<file path="src/rtl/mips_mem_access_unit.sv">
// Memory access unit: MIPS core requests to Avalon-MM, one access at a time.
// Optional bus stall timeout enabled by defining MIPS_BUS_TIMEOUT_EN.
module mips_mem_access_unit #(
    parameter int ADDR_W         = 32,
    parameter int TIMEOUT_CYCLES = 64
) (
    input  logic              clk,
    input  logic              reset,
    input  logic              req_valid,
    output logic              req_ready,
    input  logic [1:0]        req_op,
    input  logic [1:0]        req_size,
    input  logic              req_unsigned,
    input  logic [ADDR_W-1:0] req_addr,
    input  logic [31:0]       req_wdata,
    output logic              rsp_valid,
    output logic [31:0]       rsp_rdata,
    output logic [1:0]        rsp_err,
    output logic              busy,
    output logic [ADDR_W-1:0] address,
    output logic              read,
    output logic              write,
    input  logic              waitrequest,
    output logic [31:0]       writedata,
    output logic [3:0]        byteenable,
    input  logic [31:0]       readdata
);

    typedef enum logic [2:0] {
        IDLE, RD_REQ, RD_CAP, WR_REQ, RESP
    } state_t;

    state_t state, state_nx;

    logic       accept;
    logic       is_store;
    logic [1:0] eff_size;
    logic       misaligned;
    logic [3:0] be_new;
    logic [31:0] wd_new;
    logic       in_req;
    logic       tmo_raw;
    logic       tmo_hit;

    logic [1:0] lane_q;
    logic [1:0] size_q;
    logic       uns_q;
    logic [7:0] ld_byte;
    logic [15:0] ld_half;
    logic [31:0] ld_ext;

    assign req_ready = (state == IDLE);
    assign busy      = ~req_ready;
    assign accept    = req_valid & req_ready;
    assign is_store  = (req_op == 2'b10);
    assign in_req    = (state == RD_REQ) || (state == WR_REQ);
    assign tmo_hit   = in_req & tmo_raw;

`ifdef MIPS_BUS_TIMEOUT_EN
    localparam int CW = $clog2(TIMEOUT_CYCLES + 1);
    logic [CW-1:0] stall_cnt;

    assign tmo_raw = waitrequest &&
                     (stall_cnt == CW'(TIMEOUT_CYCLES - 1));

    // Count stalled bus cycles; restarts with every new bus request
    always_ff @(posedge clk or negedge reset) begin
        if (!reset)
            stall_cnt <= '0;
        else if (!in_req)
            stall_cnt <= '0;
        else if (waitrequest)
            stall_cnt <= stall_cnt + CW'(1);
    end
`else
    // No stall limit: the bus may hold waitrequest forever
    assign tmo_raw = 1'b0 && (TIMEOUT_CYCLES > 0);
`endif

    // Request decode: effective size, alignment, lanes
    always_comb begin
        eff_size = req_size;
        if (req_op == 2'b00 || req_size == 2'b11)
            eff_size = 2'b10;
        misaligned = 1'b0;
        be_new     = 4'b1111;
        wd_new     = req_wdata;
        case (eff_size)
            2'b00: begin
                be_new = 4'b0001 << req_addr[1:0];
                wd_new = {4{req_wdata[7:0]}};
            end
            2'b01: begin
                misaligned = req_addr[0];
                be_new = req_addr[1] ? 4'b1100 : 4'b0011;
                wd_new = {2{req_wdata[15:0]}};
            end
            default: begin
                misaligned = |req_addr[1:0];
            end
        endcase
    end

    // Load lane select and sign/zero extension
    always_comb begin
        ld_byte = readdata[{lane_q, 3'b000} +: 8];
        ld_half = lane_q[1] ? readdata[31:16] : readdata[15:0];
        case (size_q)
            2'b00:   ld_ext = uns_q ? {24'b0, ld_byte}
                                    : {{24{ld_byte[7]}}, ld_byte};
            2'b01:   ld_ext = uns_q ? {16'b0, ld_half}
                                    : {{16{ld_half[15]}}, ld_half};
            default: ld_ext = readdata;
        endcase
    end

    // State register
    always_ff @(posedge clk or negedge reset) begin
        if (!reset)
            state <= IDLE;
        else
            state <= state_nx;
    end

    // Next-state logic
    always_comb begin
        state_nx = state;
        unique case (state)
            IDLE: begin
                if (accept) begin
                    if (misaligned)
                        state_nx = RESP;
                    else if (is_store)
                        state_nx = WR_REQ;
                    else
                        state_nx = RD_REQ;
                end
            end
            RD_REQ: begin
                if (tmo_hit)
                    state_nx = RESP;
                else if (!waitrequest)
                    state_nx = RD_CAP;
            end
            RD_CAP: state_nx = RESP;
            WR_REQ: begin
                if (tmo_hit || !waitrequest)
                    state_nx = RESP;
            end
            RESP:    state_nx = IDLE;
            default: state_nx = IDLE;
        endcase
    end

    // Registered bus and response outputs
    always_ff @(posedge clk or negedge reset) begin
        if (!reset) begin
            address    <= '0;
            writedata  <= '0;
            byteenable <= '0;
            read       <= 1'b0;
            write      <= 1'b0;
            rsp_valid  <= 1'b0;
            rsp_rdata  <= '0;
            rsp_err    <= 2'b00;
            lane_q     <= 2'b00;
            size_q     <= 2'b00;
            uns_q      <= 1'b0;
        end else begin
            rsp_valid <= (state_nx == RESP);
            rsp_rdata <= (state == RD_CAP) ? ld_ext : 32'h0;
            rsp_err   <= 2'b00;
            read      <= (state == RD_REQ) & waitrequest & ~tmo_hit;
            write     <= (state == WR_REQ) & waitrequest & ~tmo_hit;
            if (tmo_hit)
                rsp_err <= 2'b10;
            if (accept) begin
                if (misaligned) begin
                    rsp_err <= 2'b01;
                end else begin
                    address    <= {req_addr[ADDR_W-1:2], 2'b00};
                    byteenable <= be_new;
                    writedata  <= wd_new;
                    lane_q     <= req_addr[1:0];
                    size_q     <= eff_size;
                    uns_q      <= req_unsigned;
                    read       <= ~is_store;
                    write      <= is_store;
                end
            end
        end
    end

endmodule

</file>
<file path="config.mk">
export PLATFORM = asap7
export DESIGN_NAME = mips_mem_access_unit
export DESIGN_NICKNAME = d
export VERILOG_FILES = /design/src/rtl/mips_mem_access_unit.sv
export SDC_FILE = /design/constraint.sdc
export NUM_CORES = 1
export LEC_CHECK = 0
export BUFFER_PORTS_ARGS = -buffer_cell BUFx2_ASAP7_75t_R
export CAP_MARGIN = 30
export CELL_PAD_IN_SITES_DETAIL_PLACEMENT = 1
export CELL_PAD_IN_SITES_GLOBAL_PLACEMENT = 1
export CORE_MARGIN = 2
export CORE_UTILIZATION = 43
export CORNER = TC
export DETAILED_ROUTE_END_ITERATION = 8
export PLACE_DENSITY_LB_ADDON = 0.1
export SETUP_SLACK_MARGIN = 15.0
export SYNTH_ARGS = -nofsm -noshare
export SYNTH_HDL_FRONTEND = slang
export SYNTH_SLANG_ARGS = --single-unit
</file>
<file path="constraint.sdc">
# times in ps, capacitances in fF
create_clock -name clk -period 375 [get_ports clk]
set_clock_uncertainty 5 [all_clocks]
set_input_delay 37.5 -clock clk [delete_from_list [all_inputs] [get_ports clk]]
set_output_delay 37.5 -clock clk [all_outputs]
set_load 2 [all_outputs]
</file>
# Word level (Yosys, flattened, before mapping)
# Cells that the tools add are included.
[totals] ff_bits=111 out_inout_bits=107 wordCells=57 inputBits=105
[op_classes] eq_ne=8 n_mux=22 reduce_logical=7 n_bitwise=6 shifts=2
[op_table] cell="$pmux 32 s2" n=2
[op_table] cell="$mux 32" n=3
[op_table] cell="$shiftx 32x6->8" n=1
[op_table] cell="$mux 16" n=1
[op_table] cell="$mux 3" n=4
[op_table] cell="$pmux 3 s4" n=1
[op_table] cell="$pmux 4 s2" n=1
[op_table] cell="$eq 3x2->1 const B" n=2
[op_table] cell="$logic_not 2->1" n=3
[op_table] cell="$mux 1" n=6
[op_table] cell="$eq 2x1->1 const B" n=2
[op_table] cell="$eq 2x2->1 const B" n=2
[op_table] cell="$mux 2" n=2
[op_table] cell="$mux 4" n=1
[op_table] cell="$shl 1x2->4 const A" n=1
[op_table] cell="$and 1x1->1" n=3
[op_table] cell="$eq 3x1->1 const B" n=1
[op_table] cell="$eq 3x3->1 const B" n=1
[op_table] cell="$logic_not 3->1" n=1
[op_table] cell="$not 1->1" n=3
[op_table] cell="$pmux 1 s2" n=1
[op_table] cell="$reduce_and 2->1" n=1
[op_table] cell="$reduce_or 2->1" n=1
[op_table] cell="$logic_or 1x1->1" n=1

# Depth between registers and ports, before layout
[logic_depth] ltp_word=9 depth_mapped=8

# Worst setup path after synthesis
# Ideal clock, no wire load.
[synth_path] path_kind="flip-flop to flip-flop" startpoint="reg, netlist name rsp_valid" endpoint="reg writedata[10]" setup_time_ps=23.7 slack_ps=104.9 arrival_ps=241.4 n_path_buf=2 stages_incl_launch_ff=8 cell_sequence="DFFASRHQNx1 AND3x1 BUFx6f NAND2x2 NOR2x2 BUFx2 OA211x2 AOI21x1"
[synth_rtl] item="end signal: assignment" line="183" source="writedata <= wd_new;"
[synth_rtl] item="end: declaration" line="24" source="output logic [31:0] writedata,"

==> flow_summary.yaml <==
cells_and_area:
  nNetsFinal: 1067
  final_util: 0.590
  drive_above_1_share: 0.473
  syn_to_final_growth_pct: 33.4
  fillers: 1518
  fin_area_um2: 109
  antenna-diode-count: 0
synth:
  ys_types: 31
  avgSynthCellArea_um2: 0.137
  synth-seq-area-share: 0.505
  yosys_warnings: 1
  yosys.area.top_type: "DFFASRHQNx1"
  synth_area_um2: 81.9
  synth-seq-cells: 109
  synthCells: 597
  synth_top_area_frac: 0.505
  synth.area.top_cells: "DFFASRHQNx1 50%, AND2x2 10%, AO21x1 6.5%, INVx1 6.5%, OA21x2 5.6%"
clock_network:
  ctsHoldBuffers: 50
  clkLatencyLatePin_ps: 68
  cts_buffers: 9
  root_buffer: "BUFx4"
  cts_tree: "done"
  path_clk_slew_ps: 33
  postCtsSetupBuffers: 0
  cts_max_path_buffers: 2
  cts-htree-levels: 3
  clkSinkCount: 109
  ctsResizeCount: 0
power_and_ir_drop:
  power_frac_comb: 0.494
  finalPower_w: 0.00146
  p_int_w: 0.000897
  p_sw_w: 0.000562
  p_clk_frac: 0.133
  leakagePower_nw: 77.4
  ir_drop_mv: 3.39
  seqPwrFrac: 0.373
  switching_share: 0.385
  powerDensity_nw_per_um2: 13400
global_route:
  grt_pass1_wl_mm: 3.68
  grtUsageTotal: 0.0903
  gr-total-overflow: 0
  grt_pass1_vias: 6669
  grt_start_max_net_pins: 66
sta:
  finalCritPeriodShare: 0.934
  max-slew-margin-rel: 0.509
  worst_pin_slew_ps: 157
  fmax_mhz: 2850
  rsz0062_at_grt: "false"
  drv_slew: 0
  fin_crit_ps: 350
  setup_violations: 0
  hold_viol: 0
  fin_tns_setup_ps: 0
  worst_hold_slack_ps: 3.95
drt:
  drc: 0
  drt_iter0_markers: 175
  route.vias.total: 6811
  ant_nets: 0
  wl_per_cell_um: 2.25
  drt-total-wl_mm: 2.41
  drtPass1Iterations: 4
  viasPerCell: 6.38
die:
  die_y_um: 17.8
  die_x_um: 17.8
  num_rows: 50
  start_util: 0.442
  io_pins: 212
  core-area_um2: 185
  dieArea_um2: 317
placed_design:
  dpl.hpwl_mm: 1.80
  placed_area_um2: 102
  io_buffer_count: 208
  place_congestion: 0.547
min_path:
  min_from: "req_wdata[3]"
  hp-class: "in2reg"
status:
  status: "finished clean"
critical_path:
  cp.required_ps: 420
  cp-start-kind: "register"
  crit_type: "reg2reg"
  cp.arrival_ps: 395
  startpoint: "rsp_valid"
  timing.rr.start: "rsp_valid"
  cp-end-kind: "register"
  worstPathMaxFanout: 27
flow_run:
  drv_cap: 0
critical path, cell delays in order, from the launching register on:
cell,delay (ps)
DFFASRHQNx1,82
AND3x1,54
NAND2x2,27
NOR2x2,47
BUFx3,55
AND2x2,32
AO21x1,16
layout make-up:
class,count,area (um^2),area share
clock buffer,11,1.33,0.0121
clock inverter,5,0.875,0.00801
inverter,123,5.39,0.0494
multi-input combinational,328,32.0,0.293
sequential,109,41.3,0.378
tap,100,2.92,0.0267
tie,112,4.90,0.0448
timing repair buffer,279,20.5,0.188
power by group through the flow:
stage | Combinational, W | Clock [W] | Sequential (W)
5_1_grt | 0.000761 | 0.000207 | 0.000553
3_3_place_gp | 0.000701 | 0 | 0.000554
4_1_cts | 0.000723 | 0.000197 | 0.000546
2_1_floorplan | 0.000515 | 0 | 0.000540
6_report | 0.000720 | 0.000194 | 0.000545
3_5_place_dp | 0.000710 | 0 | 0.000557
sequential cells by signal, indices dropped and copies added (netlist names):
name,cells
rsp_rdata,32
byteenable,4
size_q,2
address,30
rsp_valid,1
writedata,32
lane_q,2
write,1
uns_q,1
read,1
state,2
rsp_err,1
kinds of logic after synthesis:
kind of cell,after synthesis,share of synthesized area
AOI/OAI and AO/OA,163,0.210
and+or+nand+nor,163,0.177
buffers and inverters,158,0.104
DFF,109,0.505
xor gates and xnor gates,2,0.00392
other,2,0.00107
placed cells by master (no fill, tap or decap), drive strengths merged:
| cell type | count |
|---|---|
| AO221 | 8 |
| INV | 126 |
| OA31 | 1 |
| BUF | 290 |
| OR2 | 5 |
| TIELO | 3 |
| OR3 | 20 |
| OA211 | 8 |
| AND4 | 1 |
| AOI21 | 9 |
| CKINVDC | 2 |
| AO21 | 61 |
| OAI21 | 1 |
| AO32 | 13 |
| OAI22 | 2 |
| NAND2 | 11 |
| XNOR2 | 1 |
| AO22 | 15 |
| OA21 | 45 |
| NOR2 | 6 |
| DFFASRHQN | 109 |
| AND3 | 22 |
| AND2 | 98 |
| XOR2 | 1 |
| TIEHI | 109 |
stage by stage:
stage          std cells  setup slack [ps]
2_1_floorplan        707               105
3_3_place_gp         988              45.4
3_5_place_dp         988              36.9
4_1_cts             1054              30.8
5_1_grt             1067              16.4
6_report            1067              24.7
synthesized netlist by cell type (all sizes together):
cell type / n
XNOR2: 1
TIELO: 1
AO32: 13
NAND2: 11
AO22: 15
OA21: 45
NOR2: 6
AND2: 98
AND4: 1
TIEHI: 1
OA211: 8
DFFASRHQN: 109
OA31: 1
AND3: 22
XOR2: 1
AO21: 61
OAI22: 2
INV: 123
OR3: 20
OAI21: 1
AOI21: 9
BUF: 35
OR2: 5
AO221: 8
path summary, 6_finish.rpt:
check                                endpoint  slack [ps]  depth (start not counted)
worst max register to register    address[23]          25                          6
min in group asynchronous         address[31]           7                          3
worst min register to register  writedata[10]          51                          1
worst min-delay path             writedata[3]           4                          3
max in group asynchronous       rsp_rdata[22]         248                          4
worst max-delay path              address[23]          25                          6
routing by layer:
layer | wire (um) | part of all wire | global-route usage | up-vias
M3 | 1170 | 0.49 | 0.184 | 490
M1 | - | - | - | 2527
M6 | 0 | 0 | 0 | 0
M5 | 142 | 0.059 | 0.0376 | 0
M2 | 820 | 0.34 | 0.179 | 3658
M7 | 0 | 0 | 0 | -
M4 | 271 | 0.11 | 0.0418 | 136
Power figures use the tool's default switching activity.
